File: src/rtl/clause_evaluator.sv
// Scans a block of 3-literal clauses read from an external memory, classifying each as
// SAT / CONFLICT / UNIT / UNRESOLVED and summarising the whole block in registered outputs.
module clause_evaluator #(
    parameter int NUM_CLAUSES  = 16,
    parameter int VAR_ID_WIDTH = 8,
    parameter int VALUE_WIDTH  = 2,
    parameter int CLAUSE_WIDTH = 3 * (VAR_ID_WIDTH + VALUE_WIDTH + 1)
) (
    input  logic                            clk,
    input  logic                            rst,
    input  logic                            start,
    input  logic [$clog2(NUM_CLAUSES):0]    num_clauses,
    output logic [$clog2(NUM_CLAUSES)-1:0]  read_addr,
    input  logic [CLAUSE_WIDTH-1:0]         read_data,
    output logic                            busy,
    output logic                            done,
    output logic [1:0]                      result,
    output logic [$clog2(NUM_CLAUSES):0]    sat_count,
    output logic [$clog2(NUM_CLAUSES)-1:0]  conflict_idx,
    output logic [$clog2(NUM_CLAUSES)-1:0]  unit_idx,
    output logic [VAR_ID_WIDTH-1:0]         unit_var,
    output logic [VALUE_WIDTH-1:0]          unit_val
);

    localparam int AW = $clog2(NUM_CLAUSES);
    localparam int CW = AW + 1;
    localparam int TW = VAR_ID_WIDTH + VALUE_WIDTH + 1;

    typedef enum logic [1:0] {
        S_IDLE  = 2'd0,
        S_FETCH = 2'd1,
        S_EVAL  = 2'd2,
        S_DONE  = 2'd3
    } state_t;

    // Literal value: {unknown, true}; an assigned literal that is not true is false.
    function automatic logic [1:0] lit_eval(input logic [VALUE_WIDTH-1:0] val, input logic neg);
        logic [1:0] r;
        if (val == VALUE_WIDTH'(0)) begin
            r = {1'b0, neg};
        end else if (val == VALUE_WIDTH'(1)) begin
            r = {1'b0, ~neg};
        end else begin
            r = 2'b10;
        end
        return r;
    endfunction

    state_t state_q, state_d;

    logic [TW-1:0]           term_s [3];
    logic [1:0]              lit_s  [3];
    logic [2:0]              true_s, unk_s, false_s;
    logic                    clause_sat_s, clause_conf_s, clause_unit_s;
    logic [VAR_ID_WIDTH-1:0] unit_var_s;
    logic                    unit_neg_s;
    logic [CW-1:0]           num_eff_s;

    logic [AW-1:0]           read_addr_q, read_addr_d;
    logic [CW-1:0]           num_q, num_d;
    logic [CW-1:0]           eval_idx_q, eval_idx_d;
    logic                    conf_seen_q, conf_seen_d;
    logic                    unit_seen_q, unit_seen_d;
    logic                    unres_seen_q, unres_seen_d;
    logic [CW-1:0]           sat_count_q, sat_count_d;
    logic [AW-1:0]           conflict_idx_q, conflict_idx_d;
    logic [AW-1:0]           unit_idx_q, unit_idx_d;
    logic [VAR_ID_WIDTH-1:0] unit_var_q, unit_var_d;
    logic [VALUE_WIDTH-1:0]  unit_val_q, unit_val_d;
    logic [1:0]              result_q, result_d;
    logic                    busy_q, busy_d;
    logic                    done_q, done_d;

    // Split the clause word into its three terms (term0 in the MSBs) and evaluate each literal.
    always_comb begin
        for (int t = 0; t < 3; t++) begin
            term_s[t] = read_data[CLAUSE_WIDTH-1-t*TW -: TW];
            lit_s[t]  = lit_eval(term_s[t][VALUE_WIDTH:1], term_s[t][0]);
        end
    end

    assign true_s  = {lit_s[2][0], lit_s[1][0], lit_s[0][0]};
    assign unk_s   = {lit_s[2][1], lit_s[1][1], lit_s[0][1]};
    assign false_s = ~(true_s | unk_s);

    assign clause_sat_s  = |true_s;
    assign clause_conf_s = (false_s == 3'b111);
    assign clause_unit_s = ~clause_sat_s &
                           ((unk_s == 3'b001) | (unk_s == 3'b010) | (unk_s == 3'b100));

    // Pick the single unknown term of a unit clause, wherever it sits.
    always_comb begin
        case (unk_s)
            3'b001: begin
                unit_var_s = term_s[0][TW-1 -: VAR_ID_WIDTH];
                unit_neg_s = term_s[0][0];
            end
            3'b010: begin
                unit_var_s = term_s[1][TW-1 -: VAR_ID_WIDTH];
                unit_neg_s = term_s[1][0];
            end
            3'b100: begin
                unit_var_s = term_s[2][TW-1 -: VAR_ID_WIDTH];
                unit_neg_s = term_s[2][0];
            end
            default: begin
                unit_var_s = '0;
                unit_neg_s = 1'b0;
            end
        endcase
    end

    assign num_eff_s = (num_clauses > CW'(NUM_CLAUSES)) ? CW'(NUM_CLAUSES) : num_clauses;

    // FSM state register.
    always_ff @(posedge clk) begin
        if (rst) begin
            state_q <= S_IDLE;
        end else begin
            state_q <= state_d;
        end
    end

    // FSM next-state logic.
    always_comb begin
        state_d = state_q;
        case (state_q)
            S_IDLE: begin
                if (start) begin
                    state_d = (num_eff_s == CW'(0)) ? S_DONE : S_FETCH;
                end else begin
                    state_d = S_IDLE;
                end
            end
            S_FETCH: state_d = S_EVAL;
            S_EVAL: begin
                if (eval_idx_q == (num_q - CW'(1))) begin
                    state_d = S_DONE;
                end else begin
                    state_d = S_EVAL;
                end
            end
            S_DONE:  state_d = S_IDLE;
            default: state_d = S_IDLE;
        endcase
    end

    // FSM outputs, computed from the next state so the registered flags line up with it.
    always_comb begin
        busy_d = (state_d == S_FETCH) || (state_d == S_EVAL);
        done_d = (state_d == S_DONE);
    end

    // Address generation and per-clause accumulation.
    always_comb begin
        read_addr_d    = read_addr_q;
        num_d          = num_q;
        eval_idx_d     = eval_idx_q;
        conf_seen_d    = conf_seen_q;
        unit_seen_d    = unit_seen_q;
        unres_seen_d   = unres_seen_q;
        sat_count_d    = sat_count_q;
        conflict_idx_d = conflict_idx_q;
        unit_idx_d     = unit_idx_q;
        unit_var_d     = unit_var_q;
        unit_val_d     = unit_val_q;
        case (state_q)
            S_IDLE: begin
                if (start) begin
                    read_addr_d    = '0;
                    num_d          = num_eff_s;
                    eval_idx_d     = '0;
                    conf_seen_d    = 1'b0;
                    unit_seen_d    = 1'b0;
                    unres_seen_d   = 1'b0;
                    sat_count_d    = '0;
                    conflict_idx_d = '0;
                    unit_idx_d     = '0;
                    unit_var_d     = '0;
                    unit_val_d     = '0;
                end else begin
                    read_addr_d = read_addr_q;
                end
            end
            S_FETCH: begin
                read_addr_d = read_addr_q + AW'(1);
            end
            S_EVAL: begin
                read_addr_d = read_addr_q + AW'(1);
                eval_idx_d  = eval_idx_q + CW'(1);
                if (clause_sat_s) begin
                    sat_count_d = sat_count_q + CW'(1);
                end else if (clause_conf_s) begin
                    conf_seen_d = 1'b1;
                    conflict_idx_d = conf_seen_q ? conflict_idx_q : eval_idx_q[AW-1:0];
                end else if (clause_unit_s) begin
                    unit_seen_d = 1'b1;
                    if (!unit_seen_q) begin
                        unit_idx_d = eval_idx_q[AW-1:0];
                        unit_var_d = unit_var_s;
                        unit_val_d = {{(VALUE_WIDTH-1){1'b0}}, ~unit_neg_s};
                    end else begin
                        unit_idx_d = unit_idx_q;
                    end
                end else begin
                    unres_seen_d = 1'b1;
                end
            end
            S_DONE: begin
                read_addr_d = read_addr_q;
            end
            default: begin
                read_addr_d = '0;
            end
        endcase
    end

    // Summary code by priority: conflict, then unit, then unresolved, else all satisfied.
    always_comb begin
        if (conf_seen_d) begin
            result_d = 2'b01;
        end else if (unit_seen_d) begin
            result_d = 2'b10;
        end else if (unres_seen_d) begin
            result_d = 2'b11;
        end else begin
            result_d = 2'b00;
        end
    end

    // Datapath and output registers.
    always_ff @(posedge clk) begin
        if (rst) begin
            read_addr_q    <= '0;
            num_q          <= '0;
            eval_idx_q     <= '0;
            conf_seen_q    <= 1'b0;
            unit_seen_q    <= 1'b0;
            unres_seen_q   <= 1'b0;
            sat_count_q    <= '0;
            conflict_idx_q <= '0;
            unit_idx_q     <= '0;
            unit_var_q     <= '0;
            unit_val_q     <= '0;
            result_q       <= 2'b00;
            busy_q         <= 1'b0;
            done_q         <= 1'b0;
        end else begin
            read_addr_q    <= read_addr_d;
            num_q          <= num_d;
            eval_idx_q     <= eval_idx_d;
            conf_seen_q    <= conf_seen_d;
            unit_seen_q    <= unit_seen_d;
            unres_seen_q   <= unres_seen_d;
            sat_count_q    <= sat_count_d;
            conflict_idx_q <= conflict_idx_d;
            unit_idx_q     <= unit_idx_d;
            unit_var_q     <= unit_var_d;
            unit_val_q     <= unit_val_d;
            result_q       <= result_d;
            busy_q         <= busy_d;
            done_q         <= done_d;
        end
    end

    assign read_addr    = read_addr_q;
    assign busy         = busy_q;
    assign done         = done_q;
    assign result       = result_q;
    assign sat_count    = sat_count_q;
    assign conflict_idx = conflict_idx_q;
    assign unit_idx     = unit_idx_q;
    assign unit_var     = unit_var_q;
    assign unit_val     = unit_val_q;

endmodule

File: config.mk
export PLATFORM = ihp-sg13g2
export DESIGN_NAME = clause_evaluator
export DESIGN_NICKNAME = d
export VERILOG_FILES = /design/src/rtl/clause_evaluator.sv
export SDC_FILE = /design/constraint.sdc
export NUM_CORES = 1
export LEC_CHECK = 0
export BUFFER_PORTS_ARGS = -buffer_cell sg13g2_buf_1
export CORE_ASPECT_RATIO = 1.75
export CORE_MARGIN = 30
export CORE_UTILIZATION = 44
export DETAILED_ROUTE_END_ITERATION = 12
export GPL_TIMING_DRIVEN = 0
export PLACE_DENSITY = 0.74
export SKIP_LAST_GASP = 1
export SLEW_MARGIN = 5
export SYNTH_ARGS = -nofsm -noshare
export SYNTH_HDL_FRONTEND = slang
export SYNTH_SLANG_ARGS = --single-unit
File: constraint.sdc
create_clock -name clk -period 1.48 [get_ports clk]
set_input_delay 0.296 -clock clk [delete_from_list [all_inputs] [get_ports clk]]
set_output_delay 0.296 -clock clk [all_outputs]
set_load 0.01 [all_outputs]
== Word-level counts from Yosys, hierarchy flattened ==
Cells that the tools add are included.

* Bits in registers: 46
* Latch bits: 0
* RAM bits: 0
* Memory bits (read-only): 0
* Bits of input ports: 41
* Output and inout bits: 31
* Logic and storage cells: 127
* Memories: 0

* Add/subtract/negate cells: 4
* Multiply operators: 0
* Div/mod/pow operators: 0
* Order comparisons: 1
* Eq/ne operators: 22
* Shifts and indexed selects: 0
* Multiplexer cells: 57
* Bitwise gates (word level): 11
* Reductions and logical operators: 16

{| class="wikitable"
|+ Operator list
! cell !! number
|-
| 8-bit 2-to-1 mux || 5
|-
| 4-bit 2-to-1 mux || 8
|-
| 2-bit 2-to-1 mux || 15
|-
| 4-bit one-hot mux with 2 select lines || 3
|-
| 8-bit one-hot mux with 3 select lines || 1
|-
| 5-bit one-hot mux with 2 select lines || 2
|-
| 2-bit != test, second input constant || 8
|-
| 8-bit one-hot mux with 2 select lines || 1
|-
| 5-bit 2-to-1 mux || 3
|-
| 1-bit 2-to-1 mux || 13
|-
| 5-bit by 1-bit adder with 5-bit output, second input constant || 2
|-
| 2-bit by 1-bit equality test with 1-bit output, second input constant || 5
|-
| 2-bit equality test, second input constant || 4
|-
| 2-bit zero test || 4
|-
| 2-bit one-hot mux with 4 select lines || 1
|-
| 3-bit equality test, second input constant || 2
|-
| 1-bit NOT || 6
|-
| 1-bit one-hot mux with 2 select lines || 3
|-
| 2-bit AND reduction || 3
|-
| 6-bit AND reduction || 1
|-
| 5-bit equality test || 1
|-
| 5-bit > comparator, second input constant || 1
|-
| 5-bit zero test || 1
|-
| 5-bit AND reduction || 1
|-
| 15 further kinds || 17
|}

== Longest topological paths before layout ==
Gate-level depths: netlist of run 1.

* Depth in word-level cells: 14
* Gate-level depth with buffers: 7
* Mapped depth without buffers: 5

== Worst setup path before layout of run 1 ==
OpenSTA, ideal clock, no wires.

* Path type: input -> register
* From: input read_data[11]
* To: register unit_val_q[0] (netlist: unit_val[0])
* Setup time: 118 ps
* Data arrival time: 1,209 ps
* Data required time: 1,362 ps
* Slack: 153 ps
* Stages on the path: 6
* Path buffers: 1
* Cells stage by stage: xor2_1 > a221oi_1 > nor2b_1 > a21oi_2 > buf_8 > mux2_1

* Word-level cells in the longest chain between the ends: 8
* Elaborated cells between the ends (all ways): 20
* Those cells by class: 4 x eq/ne; 8 x mux; 6 x bitwise; 2 x reduce/logical

{| class="wikitable"
|+ RTL lines
! what !! RTL line !! source
|-
| from (decl) || 14 || <nowiki>input logic [CLAUSE_WIDTH-1:0] read_data,</nowiki>
|-
| 1-bit NOT || 42 || <nowiki>r = {1'b0, ~neg};</nowiki>
|-
| 2-bit 2-to-1 mux || 41 || <nowiki>end else if (val == VALUE_WIDTH'(1)) begin</nowiki>
|-
| 2-bit 2-to-1 mux || 39 || <nowiki>if (val == VALUE_WIDTH'(0)) begin</nowiki>
|-
| 3-bit bitwise OR / 3-bit OR reduction (equally long branches) || 84, 86 ||
|-
| 3-bit NOT / 1-bit NOT (equally long branches) || 84, 88 ||
|-
| 3-bit equality test / 1-bit bitwise AND (equally long branches) || 87, 88 ||
|-
| 2-bit != test (no source line) || n/a ||
|-
| 6-bit AND reduction (no source line) || n/a ||
|-
| to (signal assigned) || 259 || <nowiki>unit_val_q <= unit_val_d;</nowiki>
|-
| to (decl) || 69 || <nowiki>logic [VALUE_WIDTH-1:0] unit_val_q, unit_val_d;</nowiki>
|}

Several ways; a longest one is shown, not always the timed one. The select of a mux whose other input is x is not followed.
A chain may end at the register's enable or synchronous reset.

== Worst setup path in the final report of run 1 ==
* From: input read_data[13]
* To: register unit_var_q[1] (netlist: unit_var[1])

* Word-level cells in the longest chain between the ends: 10
* Elaborated cells between the ends (all ways): 25
* Those cells by class: 8 x eq/ne; 8 x mux; 6 x bitwise; 3 x reduce/logical

{| class="wikitable"
|+ RTL lines
! what !! RTL line !! source
|-
| 2-bit by 1-bit equality test with 1-bit output || 41 ||
|-
| 2-bit 2-to-1 mux || 41 ||
|-
| 2-bit 2-to-1 mux (*) || 39 ||
|-
| 3-bit equality test, or another cell as far along || 89, 93 ||
|-
| 8-bit one-hot mux with 3 select lines || 93 || <nowiki>case (unk_s)</nowiki>
|-
| 8-bit 2-to-1 mux || 198 || <nowiki>if (!unit_seen_q) begin</nowiki>
|-
| 8-bit 2-to-1 mux || 196 || <nowiki>end else if (clause_unit_s) begin</nowiki>
|-
| 8-bit 2-to-1 mux || 193 || <nowiki>end else if (clause_conf_s) begin</nowiki>
|-
| 8-bit 2-to-1 mux || 191 || <nowiki>if (clause_sat_s) begin</nowiki>
|-
| 8-bit one-hot mux with 2 select lines || 167 || <nowiki>case (state_q)</nowiki>
|-
| to (signal assigned) || 258 || <nowiki>unit_var_q <= unit_var_d;</nowiki>
|-
| to (decl) || 68 || <nowiki>logic [VAR_ID_WIDTH-1:0] unit_var_q, unit_var_d;</nowiki>
|}

Mark *: on every way between the ends. The rest lies on a longest branch, timed or not. The select of a mux whose other input is x is not followed.

==> results.json, run 1 <==
{
  "multi_input_area_um2": 2210,
  "leakagePower_uw": 0.291,
  "final_core_util": 0.566,
  "fillerInstances": 601,
  "areaGrowthSynthToFinish_pct": 25.6,
  "holdBufCountCts": 0,
  "drive_above_1_share": 0.0558,
  "period_minus_slack_ns": 1.37,
  "n_antenna_cell": 0,
  "drv_fanout": 0,
  "synth_area_per_cell_um2": 16.3,
  "core_um2": 10200,
  "path_cells": "buf_1 > nor2b_2 > buf_2 > buf_4 > a21oi_1 > o21ai_1 > a21oi_2 > buf_8 > buf_4 > mux2_1",
  "crit_type": "primary input to register",
  "slew_viol_final": 0,
  "power_density_nw_per_um2": 434,
  "grt_max_degree": 9,
  "regArea_um2": 2210,
  "grt_usage": 0.0556,
  "drc": 0,
  "final_nets": 470,
  "outcome": "complete, no violations",
  "postRouteAntennaNets": 0,
  "start_util": 0.451,
  "grt_pass1_wl_um": 16300,
  "finalSetupViolations": 0,
  "nWellTaps": 0,
  "startpoint_type": "primary input",
  "tightest_slew_ns": 0.273,
  "synth.distinct_cells": 30,
  "fmax_ghz": 0.728,
  "dr.pass1.iters": 4,
  "hold_class": "primary input to register",
  "place.gp.congestion": 0.592,
  "synth_seq_cells": 45,
  "vias": 2360,
  "post-route-period-util": 0.928,
  "rsz0062_at_grt": "false",
  "cts_made_buffers": 9,
  "htreeDepth": 3,
  "ys.warnings.count": 1,
  "hold_viol_final": 0,
  "cp_top_family": "buffers and inverters",
  "first_global_vias": 2337,
  "cts_buffer_depth": 2,
  "ys.flop_type": "dfrbpq_1",
  "clock_latency_ns": 0.23,
  "drt_iter0_drc": 172,
  "cts.sinks": 45,
  "cap_violations": 0,
  "irDropWorstVdd_mv": 4.97,
  "clock-root-buffer": "buf_4",
  "syn-instance-count": 281,
  "gr-total-overflow": 0,
  "critPathMaxFanout": 8,
  "die_area_um2": 26700,
  "clk_pin_slew_ns": 0.04,
  "cts_tree": "built",
  "antenna_found_initial": 0,
  "die_w_um": 137,
  "routed_wl_um": 11000,
  "clock_skew_ns": 0.00651,
  "postLayoutCellArea_um2": 5750,
  "place_area_um2": 5500,
  "cp.required_ns": 1.59,
  "endpoint_kind": "register",
  "slew-limit-headroom": 0.891,
  "cp.buffers_inverters": 5,
  "syn_area_um2": 4580,
  "rows": 35,
  "routed_via_density": 5.49,
  "die-height_um": 195,
  "cpMaxStageDelayCell": "o21ai_1",
  "cpPeakStageDelay_ns": 0.16,
  "seq_area_frac_synth": 0.481,
  "cp_common_cell": "buf_4",
  "dpl.hpwl_um": 9140,
  "io_pins": 72,
  "crit_arrival_ns": 1.48,
  "route.detailed.wl_per_inst_um": 25.5,
  "power_uw": 2500,
  "port_buffers": 70
}
==> per-layer routing <==
layer   global-route usage  wire length [µm]
Metal3              0.0794              4470
Metal5                   0                 0
Metal2               0.146              5860
Metal4             0.00570               643
==> final timing paths <==
| kind | startpoint | to | slack (ns) | cells after the start |
|---|---|---|---|---|
| min | num_clauses[1] | num_q[1] | 0.27 | 3 |
| max reg2reg | state_q[0] | result[0] | 0.11 | 6 |
| min reg2reg | conflict_idx[3] | conflict_idx[3] | 0.29 | 2 |
| max | read_data[13] | unit_var[1] | 0.11 | 10 |
==> cell usage after synthesis (7+ instances only) <==
cell type,number,share of area
dfrbpq_1,45,0.48
nand2_1,20,0.032
nor2_1,20,0.032
nor2b_1,19,0.038
nand3_1,18,0.036
a21oi_1,17,0.034
a22oi_1,15,0.036
and2_1,15,0.030
o21ai_1,15,0.030
mux2_1,13,0.051
xnor2_1,13,0.041
buf_1,11,0.017
nand2b_1,11,0.022
inv_1,7,0.0083
==> worst min-delay path, cell delays in order <==
cell and delay, ns:
buf_1 0.06, nand3b_1 0.04, a21oi_1 0.06
==> cell usage in the layout (no fill, tap or decap), types with 2 or more instances in the layout <==
cell type  count
buf_1         99
tiehi         45
dfrbpq_1      44
nor2_1        20
nand2_1       20
nor2b_1       18
nand3_1       18
a21oi_1       17
o21ai_1       15
a22oi_1       15
and2_1        15
xnor2_1       13
mux2_1        13
buf_4         12
nand2b_1      11
inv_1         10
nand3b_1       6
nor4_1         5
nor3_1         5
buf_2          4
xor2_1         4
or2_1          3
nand4_1        3
a21o_1         3
mux2_2         3
a221oi_1       2
==> state kept, by name (all words and copies together) (netlist names) <==
name / flops
unit_var: 8
eval_idx_q: 5
num_q: 5
sat_count: 5
conflict_idx: 4
read_addr: 4
unit_idx: 4
result: 2
state_q: 2
busy: 1
conf_seen_q: 1
done: 1
unit_seen_q: 1
unit_val: 1
unres_seen_q: 1
==> through the flow <==
step	cells	TNS, ns	hold WS [ns]	worst slack (ns)
final	430	0	0.270	0.106
after global routing	430	0	0.271	0.00703
after CTS	422	0	0.259	0.00832
after detailed placement	407	-5.61	0.285	-0.446
after global placement	395	-1.54	0.282	-0.132
after floorplan	325	0	0.283	0.153
==> area by class of cell <==
class	count	area share
multi-input combinational	213	0.383
sequential	45	0.383
timing repair buffer	93	0.121
tie	46	0.0580
clock buffer	9	0.0227
buffer	14	0.0218
inverter	7	0.00662
clock inverter	3	0.00284
==> kinds of logic after synthesis <==
| family | count (synthesis) | synth area share |
|---|---|---|
| AO/OA/AOI/OAI | 53 | 0.117 |
| flip-flops | 45 | 0.481 |
| buffers and inverters | 21 | 0.0349 |
| AND/OR/NAND/NOR | 127 | 0.246 |
| other | 2 | 0.00317 |
| multiplexers | 16 | 0.0646 |
| XOR/XNOR | 17 | 0.0539 |
==> repair_timing <==
| action | 4_1_cts | 5_1_grt |
|---|---|---|
| pin swaps | 2 | 2 |
| resized for setup | 2 | 8 |
| setup endpoints to repair | 10 | 13 |
| setup buffers | 3 | 8 |
==> report_power, final <==
| group | internal [µW] | switching [µW] | total (µW) |
|---|---|---|---|
| combinational | 130 | 164 | 294 |
| sequential | 1680 | 20.9 | 1710 |
| clock | 230 | 268 | 498 |
Power figures use the tool's default switching activity.
==> run 2, diff against run 1 <==
--- a/config.mk
+++ b/config.mk
@@ -13,4 +13,5 @@
 export GPL_TIMING_DRIVEN = 0
 export PLACE_DENSITY = 0.74
+export SETUP_SLACK_MARGIN = 0.3
 export SKIP_LAST_GASP = 1
 export SLEW_MARGIN = 5
==> constraint.sdc (replaced) <==
create_clock -name clk -period 1.48 [get_ports clk]
set_input_delay 0 -clock clk [delete_from_list [all_inputs] [get_ports clk]]
set_output_delay 0 -clock clk [all_outputs]
set_load 0.01 [all_outputs]
==> run 2 against run 1 <==
Net effect: core utilization rose by 1.7 points; cell count is 1.9% higher; clock power is 9.4% higher; largest cell class unchanged; clock-buffer cell count rose by 4; wire length rose by 3.8%; global-route usage rose by 0.28 points; flip-flop and latch count unchanged; largest power group unchanged; sequential share of layout area down 1.1 points; critical endpoint is now unit_val[0]; design area increased by 3.1%.
==> results.json, run 2 (synthesis gave the netlist of run 1 again) <==
{
  "outcome": "complete, no violations",
  "routed_via_density": 5.61,
  "tightest_slew_ns": 0.333,
  "critPathMaxFanout": 8,
  "cpMaxStageDelayCell": "dfrbpq_2",
  "cp.required_ns": 1.60,
  "fmax_ghz": 0.847,
  "route.detailed.wl_per_inst_um": 26.0,
  "areaGrowthSynthToFinish_pct": 29.5,
  "n_antenna_cell": 0,
  "finalSetupTns_ns": 0,
  "vias": 2458,
  "top_layer_used": "Metal5",
  "dp_slack_ns": -0.153,
  "path_cells": "nand2b_2 > a221oi_1 > nor2b_2 > a21oi_2 > buf_8 > buf_16 > mux2_1",
  "hold_slack_ns": 0.108,
  "rows": 35,
  "power_uw": 2580,
  "finalSetupViolations": 0,
  "crit_arrival_ns": 1.30,
  "slew-limit-headroom": 0.867,
  "rsz0062_at_grt": "true",
  "grt_pass1_wl_um": 17000,
  "regArea_um2": 2210,
  "final_cell_mix": "buf_1 (97), tiehi (45), dfrbpq_1 (43)",
  "die_w_um": 137,
  "dr.pass1.iters": 4,
  "die_area_um2": 26700,
  "crit_type": "register to register",
  "cts_made_buffers": 9,
  "drv_fanout": 0,
  "htreeDepth": 3,
  "fillerInstances": 589,
  "io_pins": 72,
  "power_density_nw_per_um2": 435,
  "worst-r2r-setup-slack_ns": 0.30,
  "reg2reg_to": "unit_val[0]",
  "route.metal4.wl_um": 592,
  "cts_buffer_depth": 2,
  "drt_iter0_drc": 108,
  "cp_top_family": "simple AND/OR/NAND/NOR gates",
  "cts_tree": "built",
  "drive_above_1_share": 0.0776,
  "endpoint_kind": "register",
  "start_util": 0.451,
  "worst_slack_ns": 0.300,
  "antenna_found_initial": 0,
  "place.gp.congestion": 0.573,
  "period_minus_slack_ns": 1.18,
  "hold_viol_final": 0,
  "clock_latency_ns": 0.24,
  "cpPeakStageDelay_ns": 0.21,
  "final_nets": 474,
  "multi_input_area_um2": 2220,
  "grt_usage": 0.0584,
  "largest_reg_flops": 8,
  "cp.buffers_inverters": 2,
  "postRouteAntennaNets": 0,
  "drc": 0,
  "core_um2": 10200,
  "grt_max_degree": 9,
  "cts.sinks": 45,
  "post-route-period-util": 0.798,
  "nWellTaps": 0,
  "first_global_vias": 2402,
  "wl_metal3_um": 4450,
  "routed_wl_um": 11400,
  "slew_viol_final": 0,
  "irDropWorstVdd_mv": 3.29,
  "gr-total-overflow": 0,
  "min_path_cells": 5,
  "ff2ff_path_depth": 7,
  "clock-root-buffer": "buf_4",
  "finalNonFillerCells": 438,
  "hold_path_end": "unit_var[7]",
  "cap_violations": 0,
  "port_buffers": 70,
  "leakagePower_uw": 0.286,
  "final_common_cell": "buf_1",
  "wl_metal2_um": 6350,
  "clock_skew_ns": 0.00881,
  "placedCellCount": 407,
  "startpoint_type": "register",
  "hold_class": "primary input to register",
  "reg2reg_from": "state_q[0]",
  "hp-start": "read_data[10]",
  "die-height_um": 195,
  "dpl.hpwl_um": 9400,
  "clk_pin_slew_ns": 0.05
}
-- run 2: per-layer routing --
metal | GRT usage | up-vias
Metal3 | 0.0767 | 90
Metal5 | 0 | -
Metal4 | 0.00587 | 2
Metal2 | 0.162 | 1094
Metal1 | - | 1272
-- run 2: worst max-delay path by stage --
stage | slack (ns) | startpoint | depth (start not counted) | to
6_report | 0.30 | state_q[0] | 7 | unit_val[0]
5_1_grt | 0.23 | state_q[0] | 7 | conflict_idx[2]
4_1_cts | 0.28 | state_q[0] | 6 | busy
3_5_place_dp | -0.15 | state_q[0] | 7 | unit_val[0]
3_3_place_gp | 0.08 | state_q[0] | 6 | unit_var[7]
2_1_floorplan | 0.29 | state_q[0] | 6 | unit_val[0]
-- run 2: cell type report --
| cell class | instances | area share |
|---|---|---|
| plain buffers | 14 | 0.0211 |
| tie cells | 46 | 0.0563 |
| flip-flops and latches | 45 | 0.372 |
| clock buffers | 13 | 0.0269 |
| clock inverters | 3 | 0.00275 |
| inverters | 7 | 0.00642 |
| repair buffers | 97 | 0.139 |
| multi-input cells | 213 | 0.375 |
-- run 2: metrics by stage --
step / cell area (µm²) / util
global placement: 5420 / 0.533
detailed placement: 5500 / 0.542
global route: 5930 / 0.584
CTS: 5870 / 0.577
floorplan: 4910 / -
finish: 5930 / 0.584
-- run 2: where the power goes --
part | switching [µW] | internal [µW] | total, µW
Sequential | 19.2 | 1680 | 1700
Combinational | 178 | 154 | 332
Clock | 285 | 260 | 545
-- run 2: worst reg2reg max path: stages, from the launching register on --
cell	delay [ns]
dfrbpq_2	0.21
nand2b_2	0.14
a221oi_1	0.14
nor2b_2	0.16
a21oi_2	0.10
buf_8	0.11
buf_16	0.08
mux2_1	0.13
-- run 2: what timing repair did --
item / in CTS / in global routing
hold endpoints to repair: 5 / 0
pin swaps: 1 / 1
cloned: 0 / 0
setup buffers: 9 / 1
resized for setup: 11 / 8
setup endpoints to repair: 25 / 23
hold buffers: 5 / 0
==> run 3, diff against run 2 <==
- clock period: 1.48 -> 1.2 ns (I/O delays scaled with it)
==> run 3 against run 2 <==
Net effect: the flow now finishes with violations (negative setup slack); die area is the same; power is 28% higher; fmax is 2.0% lower; first-iteration DRC count up 25%; wire length increased by 4.7%.
==> results.json, run 3 (synthesis gave the netlist of run 1 again) <==
{
  "irDropWorstVdd_mv": 4.75,
  "postRouteAntennaNets": 0,
  "power_density_nw_per_um2": 512,
  "clock_latency_ns": 0.23,
  "first_global_vias": 2464,
  "clockPowerShare": 0.202,
  "largest_reg_flops": 8,
  "ff2ff_path_depth": 7,
  "cts_tree": "built",
  "dr.pass1.iters": 4,
  "internal-power_uw": 2690,
  "path_cells": "nand2b_2 > a221oi_1 > nor2b_2 > a21oi_2 > buf_2 > buf_8 > mux2_2",
  "route.metal4.wl_um": 814,
  "cts_buffer_depth": 2,
  "clock_skew_ns": 0.00730,
  "routed_via_density": 5.49,
  "die-height_um": 195,
  "swShare": 0.189,
  "antenna_found_initial": 0,
  "fillerInstances": 525,
  "use_metal4": 0.00252,
  "grt_max_degree": 9,
  "gr-total-overflow": 0,
  "clock-root-buffer": "buf_4",
  "p_sw_uw": 627,
  "cts_made_buffers": 9,
  "reg2reg_from": "state_q[0]",
  "drc": 0,
  "leakagePower_uw": 0.270,
  "port_buffers": 70,
  "finalSetupTns_ns": -0.00839,
  "postLayoutCellArea_um2": 6470,
  "hold_class": "primary input to register",
  "clk_pin_slew_ns": 0.05,
  "final_cell_mix": "buf_1 (101), tiehi (45), dfrbpq_1 (40)",
  "nWellTaps": 0,
  "p_seq_frac": 0.635,
  "core_um2": 10200,
  "n_antenna_cell": 0,
  "hold_viol_final": 0,
  "period_minus_slack_ns": 1.20,
  "startpoint_type": "register",
  "grt_busiest_layer": "Metal2",
  "finalSetupViolations": 3,
  "cp.buffers_inverters": 2,
  "grtUsagemetal2": 0.165,
  "rows": 35,
  "die_w_um": 137,
  "combPwrFrac": 0.163,
  "dpl.hpwl_um": 9000,
  "cpPeakStageDelay_ns": 0.20,
  "grt_pass1_wl_um": 17600,
  "hold_path_end": "sat_count[2]",
  "vias": 2530,
  "tightest_slew_ns": 0.292,
  "multi_input_area_um2": 2350,
  "crit_arrival_ns": 1.32,
  "cp.required_ns": 1.31,
  "wl_metal2_um": 6490,
  "place.gp.congestion": 0.605,
  "grt_usage": 0.0594,
  "reg2reg_to": "unit_idx[2]",
  "post-route-period-util": 1.00,
  "final_common_cell": "buf_1",
  "die_area_um2": 26700,
  "drive_above_1_share": 0.178,
  "cts.sinks": 45,
  "drt_iter0_drc": 135,
  "crit_type": "register to register",
  "io_pins": 72,
  "hp-start": "rst",
  "slew_viol_final": 0,
  "slew-limit-headroom": 0.884,
  "critPathMaxFanout": 3,
  "cp_top_family": "simple AND/OR/NAND/NOR gates",
  "worst_slack_ns": -0.00397,
  "wl_metal3_um": 4630,
  "start_util": 0.451,
  "fmax_ghz": 0.831,
  "endpoint_kind": "register",
  "worst-r2r-setup-slack_ns": -0.004,
  "place_area_um2": 5530,
  "min_path_cells": 4,
  "outcome": "complete, but fails checks",
  "final_core_util": 0.637,
  "violations": "negative setup slack",
  "areaGrowthSynthToFinish_pct": 41.3,
  "rsz0062_at_grt": "true",
  "htreeDepth": 3,
  "drv_fanout": 0,
  "cpMaxStageDelayCell": "dfrbpq_2",
  "route.detailed.wl_per_inst_um": 25.9,
  "grt_use_metal3": 0.0802,
  "cap_violations": 0,
  "routed_wl_um": 11900,
  "regArea_um2": 2210,
  "final_nets": 497
}
run 3: cell count changes in the layout (fill, tap and decap cells not counted), sizes merged:
cell / previous run / this run
buf: 119 / 142
run 3: worst register-to-register path, stage delays in order, from the launching register on:
cell      delay, ns
dfrbpq_2       0.20
nand2b_2       0.13
a221oi_1       0.16
nor2b_2        0.17
a21oi_2        0.10
buf_2          0.12
buf_8          0.08
mux2_2         0.13
run 3: layout make-up:
class                   instances  share of cell area
plain buffers                  14              0.0241
clock buffers                  13              0.0247
clock inverters                 3             0.00252
inverters                       7             0.00589
multi-input cells             213               0.363
flip-flops and latches         45               0.342
tie cells                      46              0.0516
repair buffers                120               0.186
run 3: layer usage:
layer	vias to the layer above	part of all wire
Metal1	1319	-
Metal2	1102	0.54
Metal3	109	0.39
Metal4	0	0.068
Metal5	-	0
run 3: how the worst max path moves through the flow:
stage | cells past startpoint | slack [ns] | end | startpoint
global placement | 6 | -0.21 | unit_var[3] | state_q[0]
finish | 7 | -0.004 | unit_idx[2] | state_q[0]
CTS | 7 | 0.02 | unit_idx[2] | state_q[0]
detailed placement | 7 | -0.44 | unit_var[3] | state_q[0]
floorplan | 6 | 0.005 | unit_val[0] | state_q[0]
global route | 9 | -0.06 | result[0] | state_q[0]
run 3: timing repair:
| item | 4_1_cts | 5_1_grt |
|---|---|---|
| setup endpoints to repair | 44 | 45 |
| gates cloned | 0 | 0 |
| setup buffers | 27 | 6 |
| resized for setup | 39 | 34 |
| pin swaps | 11 | 14 |
| hold buffers | 5 | 0 |
| endpoints found under the hold margin | 5 | 0 |
run 3: power by group through the flow:
stage	sequential (µW)	clock [µW]	combinational (µW)
final	2100	671	541
after global routing	2100	738	582
after CTS	2100	687	485
after detailed placement	2130	0	343
after global placement	2130	0	323
after floorplan	2130	0	222
run 3: metrics by stage:
step	total power, µW	setup slack, ns	std cells	hold WS [ns]
final	3310	-0.00397	461	0.0434
after global routing	3420	-0.0638	461	0.0403
after CTS	3270	0.0209	455	0.0297
after detailed placement	2480	-0.439	407	0.206
after global placement	2450	-0.213	395	0.198
after floorplan	2350	0.00515	325	0.104
